**src/rtl/uart_line_echo_pkg.sv**
```systemverilog
// Shared types and constants for the UART line-echo engine.
package uart_line_echo_pkg;

    // Echo transform selected by the MODE parameter.
    typedef enum logic [1:0] {
        ECHO_PLAIN,
        ECHO_UPPER,
        ECHO_REVERSE
    } echo_mode_e;

    // Line-echo FSM states.
    typedef enum logic [1:0] {
        S_FILL,
        S_DRAIN,
        S_TERM
    } echo_state_e;

    localparam logic [7:0] ASCII_CASE_OFFSET = 8'h20;
    localparam logic [7:0] ASCII_LOWER_A     = 8'h61;
    localparam logic [7:0] ASCII_LOWER_Z     = 8'h7A;

    // Upper-case an ASCII letter; every other code passes through unchanged.
    function automatic logic [7:0] ascii_to_upper(logic [7:0] c);
        if (c >= ASCII_LOWER_A && c <= ASCII_LOWER_Z) begin
            return c - ASCII_CASE_OFFSET;
        end
        return c;
    endfunction

endpackage

```
**src/rtl/uart_line_echo_line_buffer.sv**
```systemverilog
// DEPTH x DATA_BITS line store: synchronous write, asynchronous read so it
// can map onto distributed RAM.
module uart_line_echo_line_buffer #(
    parameter int unsigned DATA_BITS = 8,
    parameter int unsigned DEPTH     = 16,
    parameter int unsigned ADDR_W    = 4
) (
    input  logic                 clk_i,
    input  logic                 we_i,
    input  logic [ADDR_W-1:0]    waddr_i,
    input  logic [DATA_BITS-1:0] wdata_i,
    input  logic [ADDR_W-1:0]    raddr_i,
    output logic [DATA_BITS-1:0] rdata_o
);

    logic [DATA_BITS-1:0] mem_q [DEPTH];

    // Write port; no reset so the array stays RAM-inferable.
    always_ff @(posedge clk_i) begin
        if (we_i) begin
            mem_q[waddr_i] <= wdata_i;
        end
    end

    assign rdata_o = mem_q[raddr_i];

endmodule

```
**src/rtl/uart_line_echo.sv**
```systemverilog
// Line-buffering echo engine between the uart RX/TX FIFO ports and the send
// button: collects a line, then echoes it (plain, upper-cased or reversed).
module uart_line_echo
    import uart_line_echo_pkg::*;
#(
    parameter int unsigned          DATA_BITS   = 8,
    parameter int unsigned          DEPTH       = 16,
    parameter logic [DATA_BITS-1:0] TERM_CHAR   = DATA_BITS'(8'h0D),
    parameter int unsigned          MODE        = 0,
    parameter int unsigned          APPEND_TERM = 1,
    parameter int unsigned          CNT_W       = $clog2(DEPTH + 1)
) (
    input  logic                 clk_i,
    input  logic                 rst_i,
    input  logic                 send_tick_i,
    input  logic                 rx_empty_i,
    input  logic [DATA_BITS-1:0] r_data_i,
    output logic                 rd_uart_o,
    input  logic                 tx_full_i,
    output logic [DATA_BITS-1:0] w_data_o,
    output logic                 wr_uart_o,
    output logic                 busy_o,
    output logic [CNT_W-1:0]     count_o,
    output logic                 overflow_o
);

    localparam int unsigned      IDX_W    = (DEPTH > 1) ? $clog2(DEPTH) : 1;
    localparam logic [1:0]       ModeBits = MODE[1:0];
    localparam echo_mode_e       Mode     = echo_mode_e'(ModeBits);
    localparam bit               Reverse  = (Mode == ECHO_REVERSE);
    localparam logic [CNT_W-1:0] DepthCnt = CNT_W'(DEPTH);
    localparam logic [CNT_W-1:0] CntOne   = CNT_W'(1);
    localparam logic [IDX_W-1:0] IdxOne   = IDX_W'(1);

    echo_state_e          state_q, state_d;
    logic [CNT_W-1:0]     count_q, count_d;
    logic [IDX_W-1:0]     rd_idx_q, rd_idx_d;
    logic                 overflow_q, overflow_d;
    logic                 busy_q;

    logic                 buf_we;
    logic [IDX_W-1:0]     buf_waddr;
    logic [DATA_BITS-1:0] buf_rdata;
    logic                 drain_go;
    logic                 last_char;

    // Applies the MODE transform to a buffered character on its way out.
    function automatic logic [DATA_BITS-1:0] echo_xform(logic [DATA_BITS-1:0] c);
        if (Mode == ECHO_UPPER) begin
            return DATA_BITS'(ascii_to_upper(8'(c)));
        end
        return c;
    endfunction

    // The next free slot is always at index count.
    assign buf_waddr = IDX_W'(count_q);

    uart_line_echo_line_buffer #(
        .DATA_BITS (DATA_BITS),
        .DEPTH     (DEPTH),
        .ADDR_W    (IDX_W)
    ) u_line_buffer (
        .clk_i   (clk_i),
        .we_i    (buf_we),
        .waddr_i (buf_waddr),
        .wdata_i (r_data_i),
        .raddr_i (rd_idx_q),
        .rdata_o (buf_rdata)
    );

    // Reverse mode walks down to 0; forward modes walk up to count-1.
    always_comb begin
        if (Reverse) begin
            last_char = (rd_idx_q == '0);
        end else begin
            last_char = (rd_idx_q == IDX_W'(count_q - CntOne));
        end
    end

    // Next-state, buffer write and FIFO handshake logic.
    always_comb begin
        state_d    = state_q;
        count_d    = count_q;
        rd_idx_d   = rd_idx_q;
        overflow_d = overflow_q;
        buf_we     = 1'b0;
        drain_go   = 1'b0;
        rd_uart_o  = 1'b0;
        wr_uart_o  = 1'b0;
        w_data_o   = '0;

        unique case (state_q)
            S_FILL: begin
                rd_uart_o = !rx_empty_i;
                if (!rx_empty_i) begin
                    if (r_data_i == TERM_CHAR) begin
                        // Terminator is never stored; an empty line is ignored.
                        drain_go = (count_q != '0);
                    end else if (count_q < DepthCnt) begin
                        buf_we  = 1'b1;
                        count_d = count_q + CntOne;
                    end else begin
                        overflow_d = 1'b1;
                    end
                end
                // count_d already includes a char stored this cycle.
                if (send_tick_i && count_d != '0) begin
                    drain_go = 1'b1;
                end
                if (drain_go) begin
                    state_d  = S_DRAIN;
                    rd_idx_d = Reverse ? IDX_W'(count_d - CntOne) : '0;
                end
            end

            S_DRAIN: begin
                wr_uart_o = !tx_full_i;
                w_data_o  = echo_xform(buf_rdata);
                if (!tx_full_i) begin
                    if (last_char) begin
                        if (APPEND_TERM != 0) begin
                            state_d = S_TERM;
                        end else begin
                            state_d = S_FILL;
                            count_d = '0;
                        end
                    end else begin
                        rd_idx_d = Reverse ? (rd_idx_q - IdxOne) : (rd_idx_q + IdxOne);
                    end
                end
            end

            S_TERM: begin
                wr_uart_o = !tx_full_i;
                w_data_o  = TERM_CHAR;
                if (!tx_full_i) begin
                    state_d = S_FILL;
                    count_d = '0;
                end
            end

            default: begin
                state_d = S_FILL;
                count_d = '0;
            end
        endcase

        // No FIFO traffic while reset is held: a popped char would be discarded.
        if (rst_i) begin
            rd_uart_o = 1'b0;
            wr_uart_o = 1'b0;
        end
    end

    // State, counters and sticky overflow flag.
    always_ff @(posedge clk_i) begin
        if (rst_i) begin
            state_q    <= S_FILL;
            count_q    <= '0;
            rd_idx_q   <= '0;
            overflow_q <= 1'b0;
            busy_q     <= 1'b0;
        end else begin
            state_q    <= state_d;
            count_q    <= count_d;
            rd_idx_q   <= rd_idx_d;
            overflow_q <= overflow_d;
            busy_q     <= (state_d != S_FILL);
        end
    end

    assign busy_o     = busy_q;
    assign count_o    = count_q;
    assign overflow_o = overflow_q;

endmodule

```
**config.mk**
```make
export PLATFORM = ihp-sg13g2
export DESIGN_NAME = uart_line_echo
export DESIGN_NICKNAME = d
export VERILOG_FILES = /design/src/rtl/uart_line_echo_pkg.sv /design/src/rtl/uart_line_echo_line_buffer.sv /design/src/rtl/uart_line_echo.sv
export SDC_FILE = /design/constraint.sdc
export NUM_CORES = 1
export LEC_CHECK = 0
export ABC_AREA = 0
export BUFFER_PORTS_ARGS = -buffer_cell sg13g2_buf_2
export CAP_MARGIN = 20
export CORE_MARGIN = 20
export CORE_UTILIZATION = 27
export CTS_BUF_LIST = sg13g2_buf_8
export DETAILED_ROUTE_END_ITERATION = 10
export GPL_ROUTABILITY_DRIVEN = 0
export PLACE_DENSITY_LB_ADDON = 0.2
export SLEW_MARGIN = 30
export SYNTH_ARGS = -nofsm -noshare
export SYNTH_HDL_FRONTEND = slang
export SYNTH_HIERARCHICAL = 1
export SYNTH_SLANG_ARGS = --single-unit
```
**constraint.sdc**
```tcl
create_clock -name clk_i -period 1.95 [get_ports clk_i]
set_clock_uncertainty 0.1 [all_clocks]
set_input_delay 0.585 -clock clk_i [delete_from_list [all_inputs] [get_ports clk_i]]
set_output_delay 0.585 -clock clk_i [all_outputs]
set_load 0.05 [all_outputs]
```
==> impl_metrics.ini, run 1 <==
[cells_and_area]
final_area_sq_um = 15640
drive_above_1_share_pct = 17.43
finalNonFillerCells = 763
area_delta_synth_final_pct = 23.95
num-nets-final = 765
fill_cells = 2837
antennaDiodeCount = 0
layout_commonest_cell = tiehi
final_util_pct = 34.27
final_cell_mix = tiehi, dfrbpq_1, mux2_1

[placed_design]
port_buffers = 29
place_area_sq_um = 14110
placed_cells = 697
hpwlAfterDp_mm = 17.25

[hold_path]
min_path_type = reg -> reg

[grt]
grt_start_max_net_pins = 17
grt_pass1_wl_mm = 36.97
grt_pass1_vias = 4892
grt_antenna_before_repair = 0
grt_use_total_pct = 5.042
grt.overflow.total = 0

[sta]
finalSetupViolCount = 8
worst_slack_ns = -0.1832
hold_viol = 0
holdWs_ns = 0.2009
min_period_ns = 2.133
fin_tns_setup_ns = -1.004
grt_setup_unrepaired = true
max_slew_margin_pct = 89.53
final_max_slew_viol_count = 0
fin_crit_sh_pct = 109.4
tightestPinTransition_ns = 0.2625
fmax_ghz = 0.4688
drv_fanout = 1

[worst_setup_path]
cp_slowest_cell = dfrbpq_2
r2r_setup_slack_ns = 0.20
slowest_delay_ns = 0.25
cp-end-kind = primary output
regToRegEndpoint = rd_idx_q[1]
cp-startpoint = rd_idx_q[2]
cp-endpoint = w_data_o[4]
worst_ep_arrival_time_ns = 1.45
r2r-start = rd_idx_q[2]
worstPathCellList = buf_16, buf_16, mux4_1, a22oi_1, nand2_1, and2_1, buf_8
startpoint_type = flop
crit_path_frequent_cell = buf_16
crit_fanout = 8
worstSetupPathType = reg -> out
required_ns = 1.26
rr_worst_depth = 10

[clock_network]
cts_buffers = 49
htree_levels = 5
clockRootBuffer = buf_8
cts_sinks = 141
clkSlewWorstSetupHoldPaths_ns = 0.02
tritoncts = built
cts_buffer_depth = 3
insertion_delay_ns = 0.30
hold_buffers = 0

[floorplanning]
die-area_sq_um = 65620
start_util_pct = 27.65
fp-row-count = 56
taps = 0
fp.coreArea_sq_um = 45620
io_pins = 30
dieWidth_um = 256.2
die_h_um = 256.2

[power]
combPwrFrac_pct = 8.0
p_sw_share_pct = 17.07
internal_power_w = 0.006445
power_density_nw_per_um2 = 497.2
clockPowerShare_pct = 36.2
power_frac_seq_pct = 55.7
power.switching_w = 0.001327
p_leak_nw = 1981
peakVddDrop_mv = 8.726

[logic_synthesis]
synth_top_area_share_pct = 54.76
synth_area_sq_um = 12620
postSynthCellCount = 507
synth_comb_area_leader = multiplexers
synthXorXnorAreaFrac_pct = 0.4603
ys_seq_area_share_pct = 54.76
synth-simple-area-share_pct = 6.818
synth-compound-area-share_pct = 4.166
ys_warn_count = 4
ys.flop_type = dfrbpq_1
synth_seq_cells = 141
synth.top_cells.by_area = dfrbpq_1, mux2_1, mux4_1
avgSynthCellArea_sq_um = 24.88
synth.distinct_cells = 32
synth_mux_area_share_pct = 28.33
yosys.area.top_type = dfrbpq_1

[routing]
first_pass_iters = 4
ant_nets = 0
wirelength_mm = 24.13
wl_per_cell_um = 31.62
dr.first_iter.drc_count = 115
via_per_inst = 5.773
vias = 4405
drc = 0

[status]
violations = fanout limit, setup timing
status = complete, but fails checks

[run]
drv_cap = 0
## synth_stat cells, drive strengths merged, types with 2 or more instances
| cell | count |
|---|---|
| xor2 | 2 |
| nor2b | 7 |
| a21oi | 12 |
| nand3 | 6 |
| xnor2 | 2 |
| o21ai | 17 |
| dfrbpq | 141 |
| nand3b | 6 |
| nor3 | 10 |
| nor2 | 18 |
| nand2 | 16 |
| tiehi | 2 |
| nand2b | 9 |
| a21o | 5 |
| a22oi | 17 |
| or3 | 2 |
| buf | 50 |
| nor4 | 3 |
| mux2 | 129 |
| and2 | 12 |
| mux4 | 32 |
| inv | 5 |
## sequential cells by signal, indices dropped and copies added, names as in the netlist
register	cells
state_q	2
count_o	5
overflow_o	1
busy_o	1
u_line_buffer/mem_q	128
rd_idx_q	4
## what timing repair did
item                       CTS  global route
hold endpoints to repair     0             0
setup buffers                3             1
resized for setup           27             9
pin swaps                    7             4
setup endpoints to repair    8             9
## worst min path at each step
stage	from	end	slack [ns]	cells after the start
6_report	overflow_o	overflow_o	0.20	2
2_1_floorplan	u_line_buffer/mem_q[14][1]	u_line_buffer/mem_q[14][1]	0.20	1
3_5_place_dp	overflow_o	overflow_o	0.20	2
4_1_cts	overflow_o	overflow_o	0.21	2
5_1_grt	u_line_buffer/mem_q[14][7]	u_line_buffer/mem_q[14][7]	0.22	1
3_3_place_gp	overflow_o	overflow_o	0.19	2
## power by group through the flow
stage	clock network, W	registers [W]	logic (W)
floorplan	0	0.00434	0.000452
global placement	0	0.00436	0.000589
detailed placement	0	0.00437	0.000590
CTS	0.00285	0.00434	0.000621
global route	0.00299	0.00435	0.000685
finish	0.00281	0.00433	0.000625
## per-stage QoR
| step | setup slack, ns | power [W] |
|---|---|---|
| global placement | -0.02755 | 0.004949 |
| finish | -0.1832 | 0.007774 |
| CTS | -0.1993 | 0.007810 |
| global route | -0.2758 | 0.008025 |
| detailed placement | -0.07089 | 0.004957 |
| floorplan | 0.03608 | 0.004795 |
## layout make-up
class | instances | area (sq um) | area share, %
multi-input combinational | 309 | 5037 | 32.21
clock inverter | 13 | 70.76 | 0.4525
timing repair buffer | 105 | 1412 | 9.028
inverter | 5 | 27.22 | 0.1741
sequential | 141 | 6911 | 44.20
clock buffer | 49 | 1156 | 7.391
tie | 141 | 1023 | 6.544
## cell families (layout without fill, tap and decap cells)
family | after synthesis | in the layout
AO/OA/AOI/OAI | 52 | 52
AND/OR/NAND/NOR | 92 | 92
other | 2 | 141
flip-flops | 141 | 141
buffers and inverters | 55 | 172
XOR/XNOR | 4 | 4
multiplexers | 161 | 161
## metal layers
| layer | vias to the layer above | GRT usage, % | wire length (um) |
|---|---|---|---|
| Metal2 | 2024 | 11.64 | 12510 |
| Metal1 | 2348 | - | - |
| Metal5 | - | 0 | 0 |
| Metal3 | 33 | 8.798 | 11440 |
| Metal4 | 0 | 0 | 177 |
## critical path: cells and delay by family, from the launching register on
kind                   cells  cell delay, ns
muxes                      1            0.22
AOI/OAI and AO/OA          1            0.16
and+or+nand+nor            2            0.23
buffers and inverters      3            0.29
DFF                        1            0.25
Note: power is estimated with default switching activity, not from simulation.
==> run 2: changes to the inputs <==
--- a/config.mk
+++ b/config.mk
@@ -13,7 +13,8 @@
 export CTS_BUF_LIST = sg13g2_buf_8
 export DETAILED_ROUTE_END_ITERATION = 10
 export GPL_ROUTABILITY_DRIVEN = 0
-export PLACE_DENSITY_LB_ADDON = 0.2
+export PLACE_DENSITY = 0.47
+export SETUP_SLACK_MARGIN = 0.05
 export SLEW_MARGIN = 30
 export SYNTH_ARGS = -nofsm -noshare
 export SYNTH_HDL_FRONTEND = slang
==> run 2 against run 1 <==
Effect of this change:
- the run still ends with fanout limit, setup timing unresolved
- sequential power barely moved
- wire length down 2.9%
- fmax rose by 3.7%
- count of clock-buffer cells in the layout unchanged
- cell area is 0.89% higher
- via count is 2.4% lower
- sequential cell count stayed put
- final cell count grew 0.66%
- critical path depth unchanged
- global-route usage is 0.11 points lower
- non-clock buffer count up 5
- largest power group unchanged
==> impl_metrics.ini, run 2 (synthesis results as in run 1) <==
[cells_and_area]
layout_commonest_cell = tiehi
antennaDiodeCount = 0
area_delta_synth_final_pct = 25.05
largest_reg_flops = 128
regMostFlops = u_line_buffer/mem_q
num-nets-final = 770
fill_cells = 2885
drive_above_1_share_pct = 17.84
final_cell_mix = tiehi, dfrbpq_1, mux2_1
regArea_sq_um = 6911
multiInputGateArea_sq_um = 5044
final_util_pct = 34.58

[status]
violations = fanout limit, setup timing
status = complete, but fails checks

[routing]
wirelength_mm = 23.43
via_per_inst = 5.598
first_pass_iters = 4
dr.first_iter.drc_count = 163
drc = 0
vias = 4299
ant_nets = 0
wl_per_cell_um = 30.51

[sta]
hold_viol = 0
worst_slack_ns = -0.1066
fmax_ghz = 0.4862
grt_setup_unrepaired = true
max_slew_margin_pct = 90.28
fin_crit_sh_pct = 105.5
min_period_ns = 2.057
tightestPinTransition_ns = 0.2436
finalSetupViolCount = 8
holdWs_ns = 0.2031
drv_fanout = 1
final_max_slew_viol_count = 0

[worst_setup_path]
required_ns = 1.26
worstPathCellList = buf_16, buf_16, mux4_1, a22oi_1, nand2_1, a21o_1, buf_4
crit_path_frequent_cell = buf_16
cp-end-kind = primary output
rr_worst_depth = 9
worstSetupPathType = reg -> out
r2r-start = rd_idx_q[2]
regToRegEndpoint = rd_idx_q[2]
startpoint_type = flop
worst_ep_arrival_time_ns = 1.37
crit_fanout = 7
slowest_delay_ns = 0.23
cp_slowest_cell = mux4_1
r2r_setup_slack_ns = 0.40

[clock_network]
hold_buffers = 0
cts_buffer_depth = 3
tritoncts = built
clockRootBuffer = buf_8
insertion_delay_ns = 0.30
cts_buffers = 49
cts_sinks = 141
htree_levels = 5
clkSlewWorstSetupHoldPaths_ns = 0.02

[grt]
grt_use_total_pct = 4.935
grt.overflow.total = 0
grt_pass1_wl_mm = 36.37
grt_antenna_before_repair = 0
grt_pass1_vias = 4841
grt_start_max_net_pins = 17

[floorplanning]
dieWidth_um = 256.2
io_pins = 30
taps = 0
die_h_um = 256.2
start_util_pct = 27.65
die-area_sq_um = 65620
fp.coreArea_sq_um = 45620
fp-row-count = 56

[power]
peakVddDrop_mv = 4.363
p_total_w = 0.007765
p_leak_nw = 1963
power_density_nw_per_um2 = 492.2

[placed_design]
hpwlAfterDp_mm = 17.07
dp_worst_setup_slack_ns = -0.04754
port_buffers = 29

[hold_path]
hp-start = overflow_o
holdPathEnd = overflow_o
whs_path_depth = 2
min_path_type = reg -> reg

[run]
drv_cap = 0
run 2: cell types whose count changed in the layout (fill, tap and decap cells not counted), sizes merged:
cell,before,now
buf,154,159
run 2: worst max path at each step:
| stage | end | startpoint |
|---|---|---|
| floorplan | u_line_buffer/mem_q[10][0] | r_data_i[3] |
| global placement | u_line_buffer/mem_q[4][5] | r_data_i[3] |
| detailed placement | u_line_buffer/mem_q[4][3] | r_data_i[3] |
| CTS | w_data_o[2] | rd_idx_q[2] |
| global route | w_data_o[2] | rd_idx_q[2] |
| finish | w_data_o[0] | rd_idx_q[2] |
run 2: worst max-delay path, delay by kind of cell (launching register included):
family / cells / cell delay, ns
buffers and inverters: 3 / 0.29
AO/OA/AOI/OAI: 2 / 0.27
flip-flops: 1 / 0.20
multiplexers: 1 / 0.23
AND/OR/NAND/NOR: 1 / 0.08
run 2: cell type report:
| cell class | count | area share, % |
|---|---|---|
| clock buffer | 49 | 7.326 |
| clock inverter | 13 | 0.4485 |
| inverter | 5 | 0.1725 |
| multi-input combinational | 309 | 31.97 |
| sequential | 141 | 43.81 |
| tie | 141 | 6.486 |
| timing repair buffer | 110 | 9.787 |
run 2: metal layers:
metal	global-route usage (%)	routed length, um	vias to the layer above
Metal1	-	-	2358
Metal2	11.90	12480	1912
Metal3	8.215	10770	29
Metal4	0	184	0
Metal5	0	0	-
run 2: per-stage QoR:
stage               cells  TNS, ns  cell area (sq um)
CTS                   766   -1.069              15700
finish                768  -0.5897              15780
floorplan             646        0              13630
global route          768   -1.491              15780
global placement      700  -0.1773              14150
detailed placement    700   -2.425              14150
run 2: power by group:
group	internal, W	switching (W)	total [W]
Clock	0.00186	0.000941	0.00280
Sequential	0.00425	0.0000868	0.00434
Combinational	0.000344	0.000287	0.000631
Total	0.00645	0.00131	0.00777
run 2: timing repair:
action / 4_1_cts / 5_1_grt
pin swaps: 5 / 0
setup buffers: 4 / 2
endpoints found under the setup margin: 9 / 8
resized for setup: 35 / 3
cloned: 0 / 0
==> run 3: changes to the inputs <==
==> constraint.sdc (replaced) <==
create_clock -name clk_i -period 1.95 [get_ports clk_i]
set_clock_uncertainty 0.1 [all_clocks]
set_input_delay 0.585 -clock clk_i [delete_from_list [all_inputs] [get_ports clk_i]]
set_output_delay 0.585 -clock clk_i [all_outputs]
set_load 0.005 [all_outputs]
==> run 3 against run 2 <==
Effect of this change:
- the flow still finishes with violations (fanout limit, setup timing)
- setup slack gained 0.020 ns
- largest cell class unchanged
- critical path depth stayed put
- sequential cell count is the same
- highest routed layer unchanged
==> impl_metrics.ini, run 3 (synthesis results as in run 1) <==
[status]
violations = fanout limit, setup timing
status = complete, but fails checks

[sta]
drv_fanout = 1
grt_setup_unrepaired = true
max_slew_margin_pct = 88.04
worst_slack_ns = -0.08646
fmax_ghz = 0.4910
min_period_ns = 2.036
final_max_slew_viol_count = 0
finalSetupViolCount = 8
hold_viol = 0
tightestPinTransition_ns = 0.2998
fin_crit_sh_pct = 104.4

[floorplanning]
die-area_sq_um = 65620
fp-row-count = 56
dieWidth_um = 256.2
die_h_um = 256.2
io_pins = 30
start_util_pct = 27.65
taps = 0
fp.coreArea_sq_um = 45620

[power]
power.switching_w = 0.001292
p_sw_share_pct = 16.72
power_frac_seq_pct = 56.1
p_total_w = 0.007724
combPwrFrac_pct = 7.4
clockPowerShare_pct = 36.5
internal_power_w = 0.006430
peakVddDrop_mv = 3.724
p_leak_nw = 1975
power_density_nw_per_um2 = 494.0

[clock_network]
cts_sinks = 141
cts_buffers = 49
insertion_delay_ns = 0.30
tritoncts = built
clkSlewWorstSetupHoldPaths_ns = 0.03
clockRootBuffer = buf_8
hold_buffers = 0
cts_buffer_depth = 3
htree_levels = 5

[placed_design]
hpwlAfterDp_mm = 17.59
port_buffers = 29
dp_worst_setup_slack_ns = -0.05989

[routing]
dr.first_iter.drc_count = 126
drc = 0
ant_nets = 0
vias = 4303
first_pass_iters = 4
wirelength_mm = 24.06
wl_per_cell_um = 31.28
via_per_inst = 5.596

[grt]
grt.overflow.total = 0
grt_pass1_wl_mm = 37.14
grt_use_total_pct = 5.074
grt_pass1_vias = 4867
grt_antenna_before_repair = 0
grt_start_max_net_pins = 17

[worst_setup_path]
cp-end-kind = primary output
startpoint_type = flop
worstSetupPathType = reg -> out
required_ns = 1.26
worst_ep_arrival_time_ns = 1.35
crit_fanout = 6

[cells_and_area]
regMostFlops = u_line_buffer/mem_q
drive_above_1_share_pct = 17.69
final_cell_mix = tiehi, dfrbpq_1, mux2_1
fill_cells = 2861
layout_commonest_cell = tiehi
area_delta_synth_final_pct = 23.95
antennaDiodeCount = 0
num-nets-final = 771
largest_reg_flops = 128

[hold_path]
min_path_type = reg -> reg

[run]
drv_cap = 0
[run 3: cell count changes in the layout (fill, tap and decap cells not counted), moves of 3 or more]
cell / change
buf_2: +12
buf_1: -5
buf_16: -4
buf_4: -4
and2_1: +3
and2_2: -3
[run 3: stage by stage]
| stage | instances | TNS, ns | utilization (%) | hold slack (ns) | instance area (sq um) |
|---|---|---|---|---|---|
| after global placement | 701 | -0.002132 | 31.10 | 0.1848 | 14190 |
| final | 769 | -0.4809 | 34.27 | 0.1922 | 15640 |
| after global routing | 769 | -1.415 | 34.27 | 0.2230 | 15640 |
| after floorplan | 646 | 0 | - | 0.1776 | 13620 |
| after detailed placement | 701 | -1.379 | 31.10 | 0.1905 | 14190 |
| after CTS | 769 | -0.9429 | 34.23 | 0.1989 | 15620 |
[run 3: what timing repair did]
item | in CTS | in global routing
setup endpoints to repair | 8 | 9
setup buffers | 6 | 0
pin swaps | 6 | 7
resized for setup | 13 | 5
[run 3: path summary, 6_finish.rpt]
check,start,endpoint,slack [ns],depth (start not counted)
setup / recovery,rd_idx_q[2],w_data_o[3],-0.09,7
hold / removal,overflow_o,overflow_o,0.19,2
setup reg to reg,rd_idx_q[1],rd_idx_q[1],0.43,7
hold reg to reg,overflow_o,overflow_o,0.19,2
[run 3: cell type report]
| cell class | instances | area [sq um] | share of cell area (%) |
|---|---|---|---|
| Clock inverter | 13 | 70.76 | 0.4525 |
| Timing Repair Buffer | 111 | 1424 | 9.109 |
| Tie cell | 141 | 1023 | 6.544 |
| Inverter | 5 | 27.22 | 0.1741 |
| Clock buffer | 49 | 1156 | 7.391 |
| Sequential cell | 141 | 6911 | 44.20 |
| Multi-Input combinational cell | 309 | 5024 | 32.13 |
[run 3: layer usage]
| layer | GRT usage (%) | up-vias | part of all wire, % | wire length, um |
|---|---|---|---|---|
| Metal5 | 0 | - | 0 | 0 |
| Metal1 | - | 2372 | - | - |
| Metal2 | 12.53 | 1917 | 55 | 13230 |
| Metal4 | 0 | 0 | 0.70 | 169 |
| Metal3 | 8.221 | 14 | 44 | 10660 |
[run 3: power by group through the flow]
stage / clock (W) / combinational, W / sequential, W
after global routing: 0.00301 / 0.000641 / 0.00435
final: 0.00282 / 0.000574 / 0.00433
after detailed placement: 0 / 0.000570 / 0.00437
after global placement: 0 / 0.000567 / 0.00436
after CTS: 0.00285 / 0.000582 / 0.00433
after floorplan: 0 / 0.000420 / 0.00433
[run 3: critical path, stage by stage, from the launching register on]
cell      delay (ns)
dfrbpq_2        0.20
buf_16          0.09
buf_16          0.08
mux4_1          0.26
a22oi_1         0.12
nand2_1         0.07
a21o_1          0.14
buf_2           0.09
